The PDK used here is IHP SG13G2 with a modified .lib file: the timing, capacitance and power values were changed, while the .lef, .gds and wire RC files are unchanged. All results below are for the modified .lib, and differ from what the original PDK gives.

## config.mk

```make
export PLATFORM = ihp-sg13g2
export DESIGN_NAME = rs_issue_arbiter
export DESIGN_NICKNAME = d
export VERILOG_FILES = /design/src/rtl/rs_issue_arbiter.sv
export SDC_FILE = /design/constraint.sdc
export NUM_CORES = 1
export LEC_CHECK = 0
export ABC_CLOCK_PERIOD_IN_PS = 9200
export BUFFER_PORTS_ARGS = -buffer_cell sg13g2_buf_2
export CAP_MARGIN = 10
export CORE_UTILIZATION = 65
export DETAILED_ROUTE_END_ITERATION = 10
export LIB_FILES = /design/modified/sg13g2_stdcell_typ_1p20V_25C.lib
export PLACE_DENSITY = 0.89
export SLEW_MARGIN = 20
export SYNTH_ARGS = -nofsm -noshare
export SYNTH_HDL_FRONTEND = slang
export SYNTH_SLANG_ARGS = --single-unit
```

## constraint.sdc

```tcl
create_clock -name clock -period 9.2 [get_ports clock]
set_input_delay 1.38 -clock clock [delete_from_list [all_inputs] [get_ports clock]]
set_output_delay 1.38 -clock clock [all_outputs]
set_load 0.01 [all_outputs]
```

## src/rtl/rs_issue_arbiter.sv

```systemverilog
// rs_issue_arbiter: multi-port RS issue arbiter; per-port grant FSM, oldest-first selection
// with a starvation override driven by per-entry saturating wait counters.
module rs_issue_arbiter #(
  parameter int NUM_REQ    = 8,
  parameter int ISSUE_W    = 2,
  parameter int ROB_W      = 5,
  parameter int STARVE_LIM = 15,
  parameter int IDX_W      = $clog2(NUM_REQ)
) (
  input  logic                            clock,
  input  logic                            reset,
  input  logic                            en,
  input  logic [NUM_REQ-1:0]              req_valid,
  input  logic [NUM_REQ-1:0][ROB_W-1:0]   req_rob_idx,
  input  logic [ROB_W-1:0]                rob_head_idx,
  input  logic [NUM_REQ-1:0]              squash,
  input  logic [ISSUE_W-1:0]              port_ready,
  output logic [ISSUE_W-1:0]              gnt_valid,
  output logic [ISSUE_W-1:0][IDX_W-1:0]   gnt_idx,
  output logic [NUM_REQ-1:0]              issue_fire,
  output logic                            starve_active
);
  localparam int CW = $clog2(STARVE_LIM + 1);
  typedef enum logic {IDLE, HOLD} state_t;
  state_t st [ISSUE_W];
  logic [CW-1:0] cnt [NUM_REQ];
  logic [CW-1:0] cnt_nxt [NUM_REQ];
  logic [NUM_REQ-1:0] live, held, avail, chosen, starve_nxt;
  logic [ROB_W:0] key [NUM_REQ];
  logic [ROB_W:0] best;
  logic [ISSUE_W-1:0] fire, sel, found, drop;
  logic [ISSUE_W-1:0][IDX_W-1:0] pick;
  for (genvar g = 0; g < ISSUE_W; g++) begin : g_gv
    assign gnt_valid[g] = st[g] == HOLD;
  end
  always_comb begin
    live = req_valid & ~squash;
    held = '0;
    issue_fire = '0;
    for (int p = 0; p < ISSUE_W; p++) begin
      fire[p] = en && gnt_valid[p] && port_ready[p] && live[gnt_idx[p]];
      drop[p] = gnt_valid[p] && !live[gnt_idx[p]];
      sel[p] = !gnt_valid[p] || fire[p];
      for (int i = 0; i < NUM_REQ; i++) begin
        held[i] = held[i] || (gnt_valid[p] && gnt_idx[p] == IDX_W'(i));
        issue_fire[i] = issue_fire[i] || (fire[p] && gnt_idx[p] == IDX_W'(i));
      end
    end
    // key MSB is 0 for starved entries; the modular age sits below it
    for (int i = 0; i < NUM_REQ; i++)
      key[i] = {cnt[i] != CW'(STARVE_LIM), req_rob_idx[i] - rob_head_idx};
    avail = live & ~held;
    chosen = '0;
    best = '1;
    for (int p = 0; p < ISSUE_W; p++) begin
      found[p] = 1'b0;
      pick[p] = '0;
      best = '1;
      for (int i = 0; i < NUM_REQ; i++)
        if (sel[p] && avail[i] && !chosen[i] && (!found[p] || key[i] < best)) begin
          found[p] = 1'b1;
          pick[p] = IDX_W'(i);
          best = key[i];
        end
      for (int i = 0; i < NUM_REQ; i++)
        chosen[i] = chosen[i] || (found[p] && pick[p] == IDX_W'(i));
    end
    for (int i = 0; i < NUM_REQ; i++) begin
      cnt_nxt[i] = (!live[i] || held[i] || chosen[i]) ? '0 :
                   (cnt[i] == CW'(STARVE_LIM)) ? cnt[i] : cnt[i] + 1'b1;
      starve_nxt[i] = cnt_nxt[i] == CW'(STARVE_LIM);
    end
  end
  always_ff @(posedge clock or negedge reset)
    if (!reset) begin
      for (int p = 0; p < ISSUE_W; p++) st[p] <= IDLE;
      for (int i = 0; i < NUM_REQ; i++) cnt[i] <= '0;
      gnt_idx <= '0;
      starve_active <= 1'b0;
    end else if (en) begin
      for (int p = 0; p < ISSUE_W; p++) begin
        st[p] <= sel[p] ? (found[p] ? HOLD : IDLE) : (drop[p] ? IDLE : st[p]);
        if (sel[p] && found[p]) gnt_idx[p] <= pick[p];
      end
      for (int i = 0; i < NUM_REQ; i++) cnt[i] <= cnt_nxt[i];
      starve_active <= |starve_nxt;
    end
endmodule

```

## ihp-sg13g2_excerpts/config.mk

```make
# Some lines of ihp-sg13g2/config.mk
# The design's config.mk overrides what is set with ?=.
export DONT_USE_CELLS += \
sg13g2_lgcp_1 \
sg13g2_sighold \
sg13g2_slgcp_1 \
sg13g2_dfrbp_2
export CORE_MARGIN ?= 17.5
export PLACE_DENSITY ?= 0.65
export MIN_ROUTING_LAYER    ?= Metal2
export MAX_ROUTING_LAYER    ?= Metal5
```

## ihp-sg13g2_excerpts/tech.lef

```lef
# Some lines of ihp-sg13g2/lef/sg13g2_tech.lef
LAYER Metal1
  TYPE ROUTING ;
  DIRECTION HORIZONTAL ;
  PITCH 0.42 ;
  WIDTH 0.16 ;
END Metal1
LAYER Metal2
  TYPE ROUTING ;
  DIRECTION VERTICAL ;
  PITCH 0.48 ;
  WIDTH 0.20 ;
END Metal2
LAYER Metal3
  TYPE ROUTING ;
  DIRECTION HORIZONTAL ;
  PITCH 0.42 ;
  WIDTH 0.20 ;
END Metal3
LAYER Metal4
  TYPE ROUTING ;
  DIRECTION VERTICAL ;
  PITCH 0.48 ;
  WIDTH 0.20 ;
END Metal4
LAYER Metal5
  TYPE ROUTING ;
  DIRECTION HORIZONTAL ;
  PITCH 0.42 ;
  WIDTH 0.20 ;
END Metal5
# Some lines of ihp-sg13g2/lef/sg13g2_stdcell.lef
SITE CoreSite
  CLASS CORE ;
  SIZE 0.48 BY 3.78 ;
END CoreSite
```

## ihp-sg13g2_excerpts/setRC.tcl

```tcl
# Some lines of ihp-sg13g2/setRC.tcl
# kohm/um and pF/um, for estimates until the routed wires are extracted.
set_layer_rc -layer Metal2 -resistance 2.53519E-03 -capacitance 1.69121E-04
set_layer_rc -layer Metal3 -resistance 1.54329E-03 -capacitance 1.82832E-04
set_layer_rc -layer Metal4 -resistance 6.31424E-04 -capacitance 1.66454E-04
set_layer_rc -layer Metal5 -resistance 6.84051E-04 -capacitance 8.57431E-05
set_wire_rc -signal -resistance 2.07259E-03 -capacitance 1.73072E-04
set_wire_rc -clock -resistance 2.48603E-03 -capacitance 1.44812E-04
```

## ihp-sg13g2_excerpts/modified/cells.lib

```liberty
/* Modified .lib (not the original IHP SG13G2 values) */
/* An excerpt, not the whole library; the values are the modified ones that the flow read. It holds,
   for a selection of cell families, the type with the most total area after synthesis of the first
   run. It also covers part of the worst setup path after synthesis of the first run. Some of that
   path's arcs have their delay table, with only the index points near the path's slews and loads.
   Where several tables fit an arc's edges, the slowest sets its delay; tables that set no delay on
   this path are left out. The other tables are samples, cut to their first index points. Other
   cells, attributes and tables are omitted. */
/* /design/modified/sg13g2_stdcell_typ_1p20V_25C.lib (modified) */
library (sg13g2_stdcell_typ_1p20V_25C) {
  delay_model : table_lookup;
  capacitive_load_unit (1,pf);
  leakage_power_unit : "1pW";
  time_unit : "1ns";
  voltage_unit : "1V";
  nom_voltage : 1.2;
  power_lut_template (POWER_7x7ds1) {
    variable_1 : input_transition_time;
    variable_2 : total_output_net_capacitance;
  }
  lu_table_template (TIMING_DELAY_7x7ds1) {
    variable_1 : input_net_transition;
    variable_2 : total_output_net_capacitance;
  }
  power_lut_template (passive_POWER_7x1ds1) {
    variable_1 : input_transition_time;
  }
  cell (sg13g2_a21oi_1) {
    area : 9.072;
    cell_leakage_power : 201.48;
    pin (Y) {
      direction : "output";
      function : "!((A1*A2)+B1)";
    }
    pin (A1) {
      direction : "input";
      capacitance : 0.00364684;
    }
    pin (A2) {
      direction : "input";
      capacitance : 0.00368988;
    }
    pin (B1) {
      direction : "input";
      capacitance : 0.00348273;
    }
  }
  cell (sg13g2_a22oi_1) {
    area : 10.8486;
    pin (Y) {
      direction : "output";
      function : "!((A1*A2)+(B1*B2))";
      timing () {
        related_pin : "A1";
        timing_sense : negative_unate;
        timing_type : combinational;
        when : "(A2 * B1)";
        cell_fall (TIMING_DELAY_7x7ds1) {
          index_1 ("0.0186, 0.0966");
          index_2 ("0.001, 0.0234");
          values ( \
            "0.0306973, 0.0963723", \
            "0.0524995, 0.125379" \
          );
        }
      }
    }
    pin (A1) {
      direction : "input";
      capacitance : 0.00375537;
    }
    pin (A2) {
      direction : "input";
      capacitance : 0.00374578;
    }
    pin (B1) {
      direction : "input";
      capacitance : 0.00367582;
    }
    pin (B2) {
      direction : "input";
      capacitance : 0.00364862;
    }
  }
  cell (sg13g2_and2_1) {
    area : 9.072;
    cell_leakage_power : 249.074;
    pin (X) {
      direction : "output";
      function : "(A*B)";
    }
    pin (A) {
      direction : "input";
      capacitance : 0.00305107;
    }
    pin (B) {
      direction : "input";
      capacitance : 0.00304334;
    }
  }
  cell (sg13g2_and4_1) {
    area : 14.5152;
    pin (X) {
      direction : "output";
      function : "(A*B*C*D)";
      timing () {
        related_pin : "D";
        timing_sense : positive_unate;
        timing_type : combinational;
        cell_rise (TIMING_DELAY_7x7ds1) {
          index_1 ("0.0186, 0.0966, 0.174");
          index_2 ("0.001, 0.0234");
          values ( \
            "0.157826, 0.251442", \
            "0.189409, 0.283458", \
            "0.212606, 0.307837" \
          );
        }
      }
    }
    pin (A) {
      direction : "input";
      capacitance : 0.00284372;
    }
    pin (B) {
      direction : "input";
      capacitance : 0.00299495;
    }
    pin (C) {
      direction : "input";
      capacitance : 0.00298943;
    }
    pin (D) {
      direction : "input";
      capacitance : 0.00299898;
    }
  }
  cell (sg13g2_buf_1) {
    area : 7.2576;
    cell_leakage_power : 163.269;
    pin (X) {
      direction : "output";
      function : "A";
    }
    pin (A) {
      direction : "input";
      capacitance : 0.00255763;
    }
  }
  cell (sg13g2_buf_4) {
    area : 14.5152;
    pin (X) {
      direction : "output";
      function : "A";
      timing () {
        related_pin : "A";
        timing_sense : positive_unate;
        timing_type : combinational;
        cell_fall (TIMING_DELAY_7x7ds1) {
          index_1 ("0.0186, 0.0966");
          index_2 ("0.001, 0.0936, 0.156");
          values ( \
            "0.0537024, 0.108916, 0.139371", \
            "0.0858668, 0.141947, 0.172537" \
          );
        }
      }
    }
    pin (A) {
      direction : "input";
      capacitance : 0.00418343;
    }
  }
  cell (sg13g2_dfrbpq_1) {
    area : 48.9888;
    cell_leakage_power : 1010.82;
    pin (Q) {
      direction : "output";
      function : "IQ";
      timing () {
        related_pin : "CLK";
        timing_sense : non_unate;
        timing_type : rising_edge;
        cell_rise (TIMING_DELAY_7x7ds1) {
          index_1 ("0.0186, 0.0966, 0.174");
          index_2 ("0.001, 0.0234");
          values ( \
            "0.10004, 0.141796", \
            "0.124085, 0.166209", \
            "0.140513, 0.18256" \
          );
        }
      }
    }
    pin (CLK) {
      direction : "input";
      capacitance : 0.0034898;
      internal_power () {
        rise_power (passive_POWER_7x1ds1) {
          index_1 ("0.0186, 0.0966");
          values ( \
            "0.0114887, 0.0110869" \
          );
        }
      }
    }
    pin (D) {
      direction : "input";
      capacitance : 0.00178872;
    }
    pin (RESET_B) {
      direction : "input";
      capacitance : 0.00640919;
    }
    ff (IQ,IQN) {
      clear : "RESET_B'";
      clocked_on : "CLK";
      next_state : "D";
    }
  }
  cell (sg13g2_inv_1) {
    area : 5.4432;
    cell_leakage_power : 119.706;
    pin (Y) {
      direction : "output";
      function : "!(A)";
      timing () {
        related_pin : "A";
        timing_sense : negative_unate;
        timing_type : combinational;
        cell_rise (TIMING_DELAY_7x7ds1) {
          index_1 ("0.0186, 0.0966, 0.174");
          index_2 ("0.001, 0.0234");
          values ( \
            "0.0211816, 0.0874438", \
            "0.0410284, 0.1312", \
            "0.0509431, 0.165861" \
          );
        }
      }
    }
    pin (A) {
      direction : "input";
      capacitance : 0.00435852;
    }
  }
  cell (sg13g2_mux2_1) {
    area : 18.144;
    cell_leakage_power : 440.947;
    pin (X) {
      direction : "output";
      function : "(!S*A0)+(S*A1)";
      timing () {
        related_pin : "A0";
        timing_sense : positive_unate;
        timing_type : combinational;
        cell_rise (TIMING_DELAY_7x7ds1) {
          index_1 ("0.0186, 0.0966");
          index_2 ("0.001, 0.0234");
          values ( \
            "0.068431, 0.1296", \
            "0.0991918, 0.160649" \
          );
        }
      }
    }
    pin (A0) {
      direction : "input";
      capacitance : 0.00314202;
    }
    pin (A1) {
      direction : "input";
      capacitance : 0.00325961;
    }
    pin (S) {
      direction : "input";
      capacitance : 0.00570685;
    }
  }
  cell (sg13g2_nand2_1) {
    area : 7.2576;
    cell_leakage_power : 86.9328;
    pin (Y) {
      direction : "output";
      function : "!(A*B)";
      internal_power () {
        related_pin : "B";
        rise_power (POWER_7x7ds1) {
          index_1 ("0.0186, 0.0966");
          index_2 ("0.001, 0.0234");
          values ( \
            "0.00354858, 0.00381698", \
            "0.00327106, 0.00356933" \
          );
        }
      }
    }
    pin (A) {
      direction : "input";
      capacitance : 0.00291479;
    }
    pin (B) {
      direction : "input";
      capacitance : 0.0030079;
    }
  }
  cell (sg13g2_nand3_1) {
    area : 9.072;
    pin (Y) {
      direction : "output";
      function : "!(A*B*C)";
      timing () {
        related_pin : "B";
        timing_sense : negative_unate;
        timing_type : combinational;
        cell_rise (TIMING_DELAY_7x7ds1) {
          index_1 ("0.0186, 0.0966");
          index_2 ("0.001, 0.0234");
          values ( \
            "0.0265835, 0.0837858", \
            "0.0513423, 0.122781" \
          );
        }
      }
    }
    pin (A) {
      direction : "input";
      capacitance : 0.00290857;
    }
    pin (B) {
      direction : "input";
      capacitance : 0.00303958;
    }
    pin (C) {
      direction : "input";
      capacitance : 0.00300896;
    }
  }
  cell (sg13g2_nor2_1) {
    area : 7.2576;
    cell_leakage_power : 155.067;
    pin (Y) {
      direction : "output";
      function : "!(A+B)";
    }
    pin (A) {
      direction : "input";
      capacitance : 0.00428736;
    }
    pin (B) {
      direction : "input";
      capacitance : 0.00411587;
    }
  }
  cell (sg13g2_nor2_2) {
    area : 10.8864;
    pin (Y) {
      direction : "output";
      function : "!(A+B)";
      timing () {
        related_pin : "B";
        timing_sense : negative_unate;
        timing_type : combinational;
        cell_fall (TIMING_DELAY_7x7ds1) {
          index_1 ("0.174, 0.3294, 0.6408");
          index_2 ("0.0234, 0.039");
          values ( \
            "0.125279, 0.157069", \
            "0.166893, 0.209285", \
            "0.224829, 0.285612" \
          );
        }
      }
    }
    pin (A) {
      direction : "input";
      capacitance : 0.00818268;
    }
    pin (B) {
      direction : "input";
      capacitance : 0.00790209;
    }
  }
  cell (sg13g2_o21ai_1) {
    area : 9.072;
    cell_leakage_power : 233.018;
    pin (Y) {
      direction : "output";
      function : "!((A1+A2)*B1)";
      timing () {
        related_pin : "B1";
        timing_sense : negative_unate;
        timing_type : combinational;
        when : "(!A1 * A2)";
        cell_rise (TIMING_DELAY_7x7ds1) {
          index_1 ("0.0186, 0.0966");
          index_2 ("0.001, 0.0234");
          values ( \
            "0.0170373, 0.067511", \
            "0.0324948, 0.0957164" \
          );
        }
      }
      internal_power () {
        related_pin : "B1";
        rise_power (POWER_7x7ds1) {
          index_1 ("0.0186, 0.0966, 0.174");
          index_2 ("0.001, 0.0234");
          values ( \
            "0.0019678, 0.00256453", \
            "0.00178959, 0.00229028", \
            "0.00196188, 0.0021222" \
          );
        }
      }
    }
    pin (A1) {
      direction : "input";
      capacitance : 0.00509104;
    }
    pin (A2) {
      direction : "input";
      capacitance : 0.00504431;
    }
    pin (B1) {
      direction : "input";
      capacitance : 0.00484654;
    }
  }
  cell (sg13g2_or2_1) {
    area : 9.072;
    cell_leakage_power : 118.342;
    pin (X) {
      direction : "output";
      function : "(A+B)";
    }
    pin (A) {
      direction : "input";
      capacitance : 0.00298719;
    }
    pin (B) {
      direction : "input";
      capacitance : 0.00277952;
    }
  }
  cell (sg13g2_or4_1) {
    area : 14.5152;
    pin (X) {
      direction : "output";
      function : "(A+B+C+D)";
      timing () {
        related_pin : "B";
        timing_sense : positive_unate;
        timing_type : combinational;
        cell_fall (TIMING_DELAY_7x7ds1) {
          index_1 ("0.0186, 0.0966, 0.174");
          index_2 ("0.001, 0.0234");
          values ( \
            "0.14506, 0.214606", \
            "0.166281, 0.235953", \
            "0.182126, 0.252286" \
          );
        }
      }
    }
    pin (A) {
      direction : "input";
      capacitance : 0.0031313;
    }
    pin (B) {
      direction : "input";
      capacitance : 0.00302155;
    }
    pin (C) {
      direction : "input";
      capacitance : 0.00298191;
    }
    pin (D) {
      direction : "input";
      capacitance : 0.00288257;
    }
  }
  cell (sg13g2_xnor2_1) {
    area : 14.5152;
    cell_leakage_power : 282.412;
    pin (Y) {
      direction : "output";
      function : "!(A^B)";
      timing () {
        related_pin : "A";
        timing_sense : positive_unate;
        timing_type : combinational;
        when : "B";
        cell_rise (TIMING_DELAY_7x7ds1) {
          index_1 ("0.0966, 0.174, 0.3294");
          index_2 ("0.001, 0.0234, 0.039");
          values ( \
            "0.109106, 0.181517, 0.227162", \
            "0.13136, 0.204938, 0.25076", \
            "0.163526, 0.239428, 0.285273" \
          );
        }
      }
    }
    pin (A) {
      direction : "input";
      capacitance : 0.00567801;
    }
    pin (B) {
      direction : "input";
      capacitance : 0.00513919;
    }
  }
}
```

(results with the modified .lib)
# Word-level counts from Yosys, hierarchy flattened
# Cells that the tools add are included.
[classes]
n_addsub = 16
magnitude_cmp = 16
n_eq_ne = 52
n_mux = 70
bitwise = 4
n_reduce_logical = 197
[op_table]
columns = ["cell", "n"]
rows = [
  ["$logic_and A1 B1 Y1", 96],
  ["$lt A6 B6 Y1", 14],
  ["$mux W6", 14],
  ["$eq A4 B4 Y1 const B", 16],
  ["$mux W4", 16],
  ["$logic_or A1 B1 Y1", 56],
  ["$eq A3 B3 Y1 const B", 16],
  ["$sub A5 B5 Y5", 8],
  ["$logic_not A1 Y1", 34],
  ["$add A4 B1 Y4 const B", 8],
  ["$ne A4 B4 Y1 const B", 8],
  ["$mux W1", 26],
  ["$eq A3 B2 Y1 const B", 8],
  ["$mux W3", 8],
  ["$and A8 B8 Y8", 2],
  ["$not A8 Y8", 2],
  ["$eq A3 B1 Y1 const B", 4],
  ["$logic_not A3 Y1", 4],
  ["$lt A3 B4 Y1 const B", 2],
  ["$mux W2", 4],
  ["$reduce_and A2 Y1", 4],
  ["$reduce_or A8 Y1", 1],
  ["$bmux W1 S3", 2],
  ["$reduce_bool A2 Y1", 2],
]
[word_totals]
register_bits = 41
output_inout_bits = 17

# Longest topological paths before layout
# Gate-level depths: netlist of the first run.
[depth]
ltp_word = 76
ltp_mapped = 71
depth_no_buf = 46

# Worst setup path after synthesis of the first run
# No wires, ideal clock.
[synth_path]
path_kind = "input port to flip-flop"
from = "input rob_head_idx[0]"
to = "register cnt[24] (netlist name)"
setup_ps = 78
arrival_time_ps = 8310
path_slack_ps = 811
cell_stages = 64
path_buffers = 18
path_cell_list = "buf_4 -> nor2b_2 -> buf_4 -> a221oi_1 -> xnor2_1 -> buf_4 -> a22oi_1 -> a221oi_1 -> nor2b_2 -> a21o_1 -> buf_4 -> and4_1 -> or3_1 -> and4_1 -> a221oi_1 -> buf_2 -> buf_4 -> nand3b_1 -> [... 28 more ...] -> a221oi_1 -> buf_4 -> or3_1 -> a22oi_1 -> nor4_2 -> mux2_1 -> o21ai_1 -> a221oi_1 -> or4_1 -> nand3_1 -> buf_2 -> a21oi_2 -> nor4_2 -> nor2_2 -> a221oi_1 -> buf_2 -> nand3b_1 -> o21ai_1"
[synth_via]
elab_chain_len = 68
word_cells_on_any_way = 143
classes_between = "add/sub (8); order compare (14); eq/ne (8); mux (44); reduce/logical (69)"
[synth_rtl]
columns = ["item", "line", "text"]
rows = [
  ["start, declared", "15", "input logic [ROB_W-1:0] rob_head_idx,"],
  ["$sub A5 B5 Y5", "51", "key[i] = {cnt[i] != CW'(STARVE_LIM), req_rob_idx[i] - rob_head_idx};"],
  ["$mux W6", "60", "if (sel[p] && avail[i] && !chosen[i] && (!found[p] || key[i] < best)) begin"],
  ["$lt A6 B6 Y1", "60", ""],
  ["$logic_or A1 B1 Y1", "60", ""],
  ["$logic_and A1 B1 Y1", "60", ""],
  ["$mux W6 or $mux W1 (tied branches)", "60", ""],
  ["$lt A6 B6 Y1 or $logic_not A1 Y1 (tied branches)", "60", ""],
  ["$logic_or A1 B1 Y1", "60", ""],
  ["[... 52 more ...]", "--", ""],
  ["$logic_or A1 B1 Y1", "60", ""],
  ["$logic_and A1 B1 Y1", "60", ""],
  ["$mux W3", "60", ""],
  ["$eq A3 B1 Y1", "66", "chosen[i] = chosen[i] || (found[p] && pick[p] == IDX_W'(i));"],
  ["$logic_and A1 B1 Y1", "66", ""],
  ["$logic_or A1 B1 Y1 *", "66", ""],
  ["$logic_or A1 B1 Y1 *", "69", "cnt_nxt[i] = (!live[i] || held[i] || chosen[i]) ? '0 :"],
  ["$mux W4 *", "69", ""],
  ["end, declared", "26", "logic [CW-1:0] cnt [NUM_REQ];"],
]
# Every way passes the cells marked *; elsewhere a longest branch is shown, timed or not.
# A chain may end at the register's enable or synchronous reset.

# Worst setup path in the final report of the first run
[layout_path]
from = "input rob_head_idx[0]"
to = "register cnt[25] (netlist name)"
# Same word-level chain as after synthesis.

# Cells and area after synthesis of the first run, for the excerpt's cell types
[synth_cells_by_type]
columns = ["cell", "n", "area_um2"]
rows = [
  ["dfrbpq_1", 41, 2008.5],
  ["o21ai_1", 149, 1351.7],
  ["a21oi_1", 121, 1097.7],
  ["nand2_1", 152, 1103.2],
  ["buf_1", 137, 994.3],
  ["nor2_1", 115, 834.6],
  ["mux2_1", 45, 816.5],
  ["xnor2_1", 48, 696.7],
  ["a22oi_1", 62, 672.6],
  ["nand3_1", 69, 626.0],
  ["inv_1", 87, 473.6],
  ["and2_1", 43, 390.1],
  ["buf_4", 20, 290.3],
  ["or2_1", 23, 208.7],
  ["and4_1", 10, 145.2],
  ["or4_1", 6, 87.1],
  ["nor2_2", 5, 54.4],
  ["types not in the excerpt (20)", 407, 4933.4],
  ["total", 1540, 16784.5],
]

# Cell delays on the worst setup path before layout of the first run
# No wires, ideal clock.
[synth_launch]
path_kind = "input port to flip-flop"
input_arrival_ns = 1.3800
[synth_arcs]
columns = ["cell", "arc", "edges", "input_transition_ns", "fanout", "load_pF", "cell_delay_ns", "out_arrival_ns"]
rows = [
  ["buf_4", "A -> X", "fall -> fall", 0.0000, 3, 0.0107, 0.0518, 1.4318],
  ["nor2b_2", "B_N -> Y", "fall -> fall", 0.0196, 1, 0.0040, 0.0826, 1.5144],
  ["buf_4", "A -> X", "fall -> fall", 0.0270, 9, 0.0337, 0.0767, 1.5911],
  ["a221oi_1", "A2 -> Y", "fall -> rise", 0.0347, 3, 0.0153, 0.1744, 1.7655],
  ["xnor2_1", "A -> Y", "rise -> rise", 0.1782, 1, 0.0044, 0.1433, 1.9088],
  ["buf_4", "A -> X", "rise -> rise", 0.0860, 7, 0.0260, 0.1098, 2.0185],
  ["a22oi_1", "A1 -> Y", "rise -> fall", 0.0389, 3, 0.0105, 0.0649, 2.0834],
  ["a221oi_1", "A2 -> Y", "fall -> rise", 0.0708, 1, 0.0038, 0.1134, 2.1968],
  ["nor2b_2", "B_N -> Y", "rise -> rise", 0.0821, 2, 0.0109, 0.1541, 2.3510],
  ["a21o_1", "A2 -> X", "rise -> rise", 0.0748, 1, 0.0044, 0.0823, 2.4332],
  ["buf_4", "A -> X", "rise -> rise", 0.0242, 6, 0.0200, 0.0768, 2.5101],
  ["and4_1", "D -> X", "rise -> rise", 0.0321, 3, 0.0126, 0.2120, 2.7221],
  ["[... 40 more ...]", "--", "--", "--", "--", "--", "--", "--"],
  ["o21ai_1", "B1 -> Y", "fall -> rise", 0.0362, 4, 0.0147, 0.0532, 7.0165],
  ["a221oi_1", "B1 -> Y", "rise -> fall", 0.1186, 3, 0.0154, 0.1063, 7.1228],
  ["or4_1", "B -> X", "fall -> fall", 0.0935, 3, 0.0088, 0.1896, 7.3124],
  ["nand3_1", "B -> Y", "fall -> rise", 0.0485, 1, 0.0030, 0.0417, 7.3541],
  ["buf_2", "A -> X", "rise -> rise", 0.0338, 4, 0.0176, 0.0764, 7.4306],
  ["a21oi_2", "A1 -> Y", "rise -> fall", 0.0411, 2, 0.0112, 0.0460, 7.4766],
  ["nor4_2", "B -> Y", "fall -> rise", 0.0384, 7, 0.0337, 0.3431, 7.8197],
  ["nor2_2", "B -> Y", "rise -> fall", 0.3755, 5, 0.0251, 0.1804, 8.0000],
  ["a221oi_1", "B1 -> Y", "fall -> rise", 0.1322, 1, 0.0030, 0.1032, 8.1033],
  ["buf_2", "A -> X", "rise -> rise", 0.0764, 5, 0.0211, 0.0988, 8.2021],
  ["nand3b_1", "B -> Y", "rise -> fall", 0.0479, 1, 0.0047, 0.0798, 8.2818],
  ["o21ai_1", "B1 -> Y", "fall -> rise", 0.0649, 1, 0.0018, 0.0282, 8.3101],
]
[synth_path_end]
arrival_time_ns = 8.3101
required_ns = 9.1215
path_slack_ns = 0.8115

(results with the modified .lib)
==> impl_metrics.yaml, run 1 <==
finish:
  final_common_cell: "nand2_1"
  area_growth_pct: 4.40
  stdcell_count: 1614
  drive_gt1_share_pct: 10.8
  fin_util_pct: 68.9
  final_cell_mix: "nand2_1, o21ai_1, buf_1"
  num-nets-final: 1675
  antenna_cells: 0
  fin_area_mm2: 0.0175
  fill_cells: 1341
setup_path:
  critPathSlowestCell: "and4_2"
  cp_slowest_stage_delay_ns: 0.26
  path_class: "in2reg"
  timing.rr.start: "gnt_idx[0]"
  cp.arrival_ns: 8.98
  critPathMaxFanout: 8
  cp-end-kind: "register"
  worstPathRequired_ns: 9.27
  crit_start: "rob_head_idx[0]"
  crit_top_cell: "a221oi_1"
  critPathTopFamily: "simple AND/OR/NAND/NOR gates"
  worst_setup_path_start_kind: "input pin"
  path_buf_inv: 16
synth:
  synth_ff_type: "dfrbpq_1"
  synthMuxAreaShare_pct: 5.09
  synth_comb_area_leader: "simple AND/OR/NAND/NOR gates"
  yosys_warnings: 1
  syn_area_mm2: 0.0168
  avgSynthCellArea_um2: 10.9
  synth_cell_types: 37
  synthXorXnorAreaFrac_pct: 6.75
  yosys.area_share.simple_pct: 34.3
  synth_top_cell_area_share_pct: 12.0
  ys_seq_elements: 41
  ys_seq_area_share_pct: 12.0
  synth_compound_gate_area_share_pct: 29.1
  syn_nets: 1606
  syn-instance-count: 1540
  synthTopCellsByArea: "dfrbpq_1, o21ai_1, nand2_1"
  synth_top_cell_by_area: "dfrbpq_1"
sta:
  setup_viol: 0
  finalMaxSlewViolations: 0
  tightest_slew_ns: 0.563
  slew_headroom_pct: 77.6
  fin_skew_ns: 0.00252
  max_freq_ghz: 0.112
  fanout_violations: 0
  hold_ws_ns: 0.207
  finalCriticalPeriod_ns: 8.91
  hold_violations: 0
  finalCritPeriodShare_pct: 96.9
routing:
  vias: 12138
  first_iter_violations: 1202
  metal4_length_um: 6800
  drcViolationCount: 0
  route.layer.metal2.wl_um: 18700
  wire_per_inst_um: 27.9
  metal3_length_um: 19300
  drtPass1Iterations: 5
  drt_wl_total_um: 45100
  vias_per_cell: 7.52
  routed.top_layer: "Metal5"
  detail-route-antenna-nets: 0
worst_hold_path:
  min_from: "cnt[25]"
  hold_class: "reg2reg"
clock_network:
  cts-buffers-inserted: 9
  hold_buffers: 0
  clk_root_buffer_cell: "buf_8"
  clkTransAtPathRegs_ns: 0.03
  cts_num_sinks: 41
  insertion_delay_ns: 0.15
  htree_levels: 3
  cts_tree: "done"
  clk_path_buf_depth: 2
power_and_ir_drop:
  p_total_mw: 1.96
  leakagePower_nw: 940
  vdd.ir_drop.worst_v: 0.00222
  p_per_area_mw_per_mm2: 112
global_route:
  grt-ovfl-total: 0
  antenna_found_initial: 0
  grt_pass1_wl_um: 68900
  grt_max_degree: 9
  grt_util_all_layers_pct: 14.9
  grt_pass1_vias: 10731
placement:
  port_buffers: 82
  dpl.cell_count: 1553
  place_area_mm2: 0.0168
  routabilityCongestion: 0.632
  post-dp-hpwl_um: 36900
die:
  tap-cell-count: 0
  core-area_mm2: 0.0255
  fp.dieH_um: 196
  io-pin-count: 83
  die-area_mm2: 0.0383
  initial_core_util_pct: 66.0
  rows: 42
  die_x_um: 196
run:
  drv_cap: 0
run_status:
  status: "finished clean"
## power by group
part           internal, mW  switching (mW)  total (mW)
registers             0.306          0.0308       0.337
clock network         0.118          0.0564       0.175
logic                 0.619           0.825        1.44
## synthesized netlist by cell type, types with 31 or more instances
cell / number
a221oi_1: 73
a21oi_1: 121
mux2_1: 45
nand3_1: 69
dfrbpq_1: 41
xnor2_1: 48
a21o_1: 49
o21ai_1: 149
nor2_1: 115
inv_1: 87
nand2b_1: 39
nand4_1: 35
buf_2: 31
and2_1: 43
a22oi_1: 62
buf_1: 137
nand2_1: 152
nor3_1: 36
nor2b_1: 35
## final cells by class
class / instances / area (µm²) / area share [%]
inverters: 88 / 483 / 2.75
multi-input cells: 1219 / 12700 / 72.5
repair buffers: 250 / 2010 / 11.5
flip-flops and latches: 41 / 2010 / 11.5
clock buffers: 16 / 314 / 1.79
## metal layers
metal | track usage (%) | vias to the layer above
Metal1 | - | 5566
Metal2 | 36.1 | 5425
Metal3 | 22.7 | 1108
Metal4 | 2.43 | 39
Metal5 | 0 | -
## flip-flops by register name (all words and copies together) (netlist names)
signal	cells
cnt	32
gnt_valid	2
starve_active	1
gnt_idx	6
## path summary, 6_finish.rpt
kind	depth (start not counted)	endpoint	slack, ns
worst max register to register	58	cnt[25]	1.20
max in group asynchronous	4	cnt[14]	7.12
worst max-delay path	60	cnt[25]	0.29
worst min-delay path	2	cnt[25]	0.21
worst min register to register	2	cnt[25]	0.21
min in group asynchronous	1	gnt_idx[1]	1.36
## per-stage QoR
step	worst slack [ns]	setup TNS, ns
5_1_grt	-0.148	-0.950
3_5_place_dp	-0.356	-3.21
6_report	0.289	0
2_1_floorplan	0.811	0
3_3_place_gp	0.0826	0
4_1_cts	0.0574	0
## worst reg2reg max path, delay by kind of cell, from the launching register on
family                 cells  stage delay [ns]
AND/OR/NAND/NOR           20             3.23
AO/OA/AOI/OAI             22             2.50
buffers and inverters     14             1.77
multiplexers               2             0.33
flip-flops                 1             0.13
## repair_timing
| action | in CTS | in global routing |
|---|---|---|
| endpoints found under the setup margin | 12 | 36 |
| resized for setup | 0 | 27 |
| setup buffers | 8 | 37 |
| pin swaps | 4 | 26 |
## kinds of logic after synthesis
group | Yosys count
muxes | 46
DFF | 41
AOI/OAI and AO/OA | 460
buffers and inverters | 280
xor gates and xnor gates | 78
and+or+nand+nor | 635
(Power assumes the default switching activity.)
==> inputs of run 2 (changes only) <==
==> constraint.sdc (replaced) <==
create_clock -name clock -period 9.2 [get_ports clock]
set_input_delay 0 -clock clock [delete_from_list [all_inputs] [get_ports clock]]
set_output_delay 0 -clock clock [all_outputs]
set_load 0.01 [all_outputs]
(results with the modified .lib)
==> impl_metrics.yaml, run 2 (synthesized netlist as in run 1, its figures left out) <==
run_status:
  status: "finished clean"
clock_network:
  clk_path_buf_depth: 2
  hold_buffers: 0
  insertion_delay_ns: 0.15
  clkTransAtPathRegs_ns: 0.03
  clk_root_buffer_cell: "buf_8"
  cts_tree: "done"
  cts-buffers-inserted: 9
  htree_levels: 3
  cts_num_sinks: 41
finish:
  num-nets-final: 1618
  antenna_cells: 0
  largest_register: "cnt"
  area_growth_pct: 1.56
  largest_register_ffs: 32
  final_common_cell: "nand2_1"
  fin_util_pct: 67.0
  final_cell_mix: "nand2_1, o21ai_1, a21oi_1"
  drive_gt1_share_pct: 9.25
die:
  fp.dieH_um: 196
  tap-cell-count: 0
  rows: 42
  die-area_mm2: 0.0383
  core-area_mm2: 0.0255
  die_x_um: 196
  io-pin-count: 83
  initial_core_util_pct: 66.0
setup_path:
  cp-end-kind: "register"
  cp_slowest_stage_delay_ns: 0.33
  critPathSlowestCell: "and4_2"
  path_buf_inv: 10
  critPathTopFamily: "simple AND/OR/NAND/NOR gates"
  worstPathRequired_ns: 9.28
  cp.arrival_ns: 8.95
  worst_setup_path_start_kind: "register"
  critPathMaxFanout: 8
  crit_top_cell: "a221oi_1"
  path_class: "reg2reg"
routing:
  drtPass1Iterations: 5
  first_iter_violations: 1399
  wire_per_inst_um: 28.1
  detail-route-antenna-nets: 0
  vias: 11809
  drcViolationCount: 0
  vias_per_cell: 7.58
  drt_wl_total_um: 43800
sta:
  hold_ws_ns: 0.0451
  fanout_violations: 0
  finalMaxSlewViolations: 0
  setup_viol: 0
  max_freq_ghz: 0.113
  final.setup.tns_ns: 0
  finalCritPeriodShare_pct: 96.5
  slew_headroom_pct: 79.0
  hold_violations: 0
  tightest_slew_ns: 0.527
  fin_skew_ns: 0.00470
  finalCriticalPeriod_ns: 8.88
global_route:
  metal4_usage_pct: 1.42
  busiest_layer: "Metal2"
  antenna_found_initial: 0
  grt_pass1_vias: 10657
  gr-usage-metal3_pct: 22.6
  grt_util_all_layers_pct: 14.7
  metal2_usage_pct: 36.3
  grt_max_degree: 9
  grt_pass1_wl_um: 68300
  grt-ovfl-total: 0
placement:
  post-dp-hpwl_um: 36300
  routabilityCongestion: 0.638
  port_buffers: 82
run:
  drv_cap: 0
power_and_ir_drop:
  leakagePower_nw: 981
  p_per_area_mw_per_mm2: 112
  vdd.ir_drop.worst_v: 0.00228
worst_hold_path:
  hold_class: "in2async"
-- run 2: final cells by class --
type / count / area, µm²
clock buffers: 16 / 314
flip-flops and latches: 41 / 2010
inverters: 88 / 481
multi-input cells: 1219 / 12700
fillers: 1349 / 8400
repair buffers: 193 / 1580
-- run 2: layer usage --
layer   routed length [µm]  vias to the layer above
Metal5                 323                        -
Metal4                5870                       24
Metal3               19000                     1015
Metal2               18600                     5326
Metal1                   -                     5444
-- run 2: repair_timing --
item	CTS	global route
setup buffers	1	18
setup endpoints to repair	5	36
gates resized for setup	1	4
pin swaps	1	9
-- run 2: final timing paths --
kind,from,endpoint,slack (ns),depth (start not counted)
min in group clock,port_ready[1],gnt_valid[1],0.05,4
max,gnt_idx[0],cnt[13],0.32,55
max in group asynchronous,reset,cnt[29],8.66,3
min reg2reg,cnt[25],cnt[25],0.20,2
min,reset,gnt_idx[1],0.05,1
max reg2reg,gnt_idx[0],cnt[13],0.32,55
-- run 2: through the flow --
stage / setup WS, ns / power (mW) / cell area [µm²] / cells
after floorplan: 2.19 / 1.48 / 16800 / 1540
after global placement: 0.411 / 1.64 / 16500 / 1522
after detailed placement: -0.0896 / 1.67 / 16500 / 1522
after CTS: 0.118 / 1.85 / 16900 / 1539
after global routing: -0.0551 / 2.01 / 17000 / 1557
final: 0.321 / 1.91 / 17000 / 1557
-- run 2: power by group --
part	internal, mW	total [mW]	switching, mW
Combinational	0.595	1.40	0.805
Sequential	0.306	0.335	0.0287
Clock	0.118	0.176	0.0570
==> inputs of run 3 (changes only) <==
CORE_MARGIN = 20   (was default)
PLACE_DENSITY = 0.92   (was 0.89)
RECOVER_POWER = 25   (was default)
(results with the modified .lib)
==> impl_metrics.yaml, run 3 (synthesized netlist as in run 1, its figures left out) <==
die:
  initial_core_util_pct: 67.6
  tap-cell-count: 0
  io-pin-count: 83
  core-area_mm2: 0.0248
  die_x_um: 201
  rows: 41
  die-area_mm2: 0.0403
  fp.dieH_um: 201
setup_path:
  cp-end-kind: "register"
  path_buf_inv: 11
  cp.arrival_ns: 8.88
  cp.depth: 57
  crit-reg2reg-capture: "starve_active"
  worstPathRequired_ns: 9.27
  timing.rr.start: "gnt_idx[0]"
  critPathSlowestCell: "nor4_2"
  r2r_setup_slack_ns: 0.39
  worst_setup_path_start_kind: "register"
  critPathMaxFanout: 8
  crit_top_cell: "a221oi_1"
  path_class: "reg2reg"
  critPathTopFamily: "simple AND/OR/NAND/NOR gates"
  cp_slowest_stage_delay_ns: 0.28
  worstRegToRegCells: 57
routing:
  metal4_length_um: 6200
  detail-route-antenna-nets: 0
  metal3_length_um: 18900
  first_iter_violations: 1413
  wire_per_inst_um: 28.4
  route.layer.metal2.wl_um: 18600
  drtPass1Iterations: 6
  vias: 11908
  vias_per_cell: 7.67
  drcViolationCount: 0
  drt_wl_total_um: 44100
global_route:
  grt_max_degree: 9
  grt_pass1_vias: 10458
  grt_pass1_wl_um: 68500
  grt-ovfl-total: 0
  antenna_found_initial: 0
  grt_util_all_layers_pct: 14.2
sta:
  hold_violations: 0
  tightest_slew_ns: 0.585
  finalCriticalPeriod_ns: 8.81
  slew_headroom_pct: 76.7
  max_freq_ghz: 0.113
  fin_skew_ns: 0.00325
  finalCritPeriodShare_pct: 95.8
  hold_ws_ns: 0.0445
  fanout_violations: 0
  finalMaxSlewViolations: 0
  setup_viol: 0
power_and_ir_drop:
  p_per_area_mw_per_mm2: 112
  vdd.ir_drop.worst_v: 0.00205
  leakagePower_nw: 922
run_status:
  status: "finished clean"
clock_network:
  clk_path_buf_depth: 2
  clkTransAtPathRegs_ns: 0.03
  cts_tree: "done"
  cts_num_sinks: 41
  hold_buffers: 0
  clk_root_buffer_cell: "buf_8"
  htree_levels: 3
  insertion_delay_ns: 0.15
  cts-buffers-inserted: 9
worst_hold_path:
  whs_path_depth: 4
  min_to: "gnt_valid[1]"
  hold_class: "in2reg"
  min_from: "port_ready[1]"
finish:
  antenna_cells: 0
  largest_register: "cnt"
  fin_area_mm2: 0.0170
  final_common_cell: "nand2_1"
  multi_input_area_mm2: 0.0126
  drive_gt1_share_pct: 8.82
  area_growth_pct: 1.16
  num-nets-final: 1614
  fill_cells: 1338
  largest_register_ffs: 32
  seq_area_mm2: 0.00201
  final_cell_mix: "nand2_1, o21ai_1, a21oi_1"
placement:
  place_area_mm2: 0.0165
  routabilityCongestion: 0.632
  port_buffers: 82
  post-dp-hpwl_um: 36700
run:
  drv_cap: 0
run 3: cell count changes in the layout (fill, tap and decap cells not counted):
| cell | before | now |
|---|---|---|
| and4_2 | 1 | 0 |
| nor4_1 | 9 | 10 |
| nor3_1 | 35 | 36 |
| and4_1 | 9 | 10 |
| buf_4 | 10 | 8 |
| nor4_2 | 10 | 9 |
| buf_2 | 87 | 85 |
| nor3_2 | 5 | 4 |
run 3: timing repair:
action	4_1_cts	5_1_grt
gates resized for setup	1	1
setup endpoints to repair	9	36
endpoints found under the hold margin	0	0
setup buffers	3	16
pin swaps	1	8
run 3: per-layer routing:
metal   GRT usage [%]  vias up  part of all wire, %
Metal3           21.9     1090                   43
Metal5              0        -                  1.0
Metal1              -     5442                    -
Metal4           1.79       62                   14
Metal2           34.7     5314                   42
run 3: final cells by class:
type / count / share of cell area (%)
inverters: 88 / 2.83
flip-flops and latches: 41 / 11.8
clock buffers: 16 / 1.85
multi-input cells: 1219 / 74.5
repair buffers: 189 / 9.03
run 3: worst max path at each step:
| stage | from | endpoint | slack, ns |
|---|---|---|---|
| 2_1_floorplan | gnt_idx[1] | cnt[24] | 2.19 |
| 3_3_place_gp | gnt_idx[0] | starve_active | 0.35 |
| 3_5_place_dp | gnt_idx[0] | starve_active | -0.12 |
| 4_1_cts | gnt_idx[0] | starve_active | 0.03 |
| 5_1_grt | gnt_idx[0] | starve_active | -0.02 |
| 6_report | gnt_idx[0] | starve_active | 0.39 |
run 3: power breakdown:
group / switching, mW / internal, mW
logic: 0.807 / 0.590
registers: 0.0304 / 0.306
clock network: 0.0555 / 0.118
run 3: metrics by stage:
step | utilization [%] | instances | setup TNS [ns] | worst slack, ns | total power [mW]
after floorplan | - | 1540 | 0 | 2.19 | 1.48
after global placement | 66.4 | 1518 | 0 | 0.351 | 1.64
after detailed placement | 66.4 | 1518 | -0.533 | -0.122 | 1.67
after CTS | 67.8 | 1537 | 0 | 0.0346 | 1.86
after global routing | 68.3 | 1553 | -0.0249 | -0.0249 | 2.00
final | 68.3 | 1553 | 0 | 0.387 | 1.91
run 3: worst register-to-register path: cells and delay by family, from the launching register on:
family                 cells  stage delay (ns)
and+or+nand+nor           26             4.23
AOI/OAI and AO/OA         18             2.44
buffers and inverters     11             1.58
muxes                      2             0.34
DFF                        1             0.13
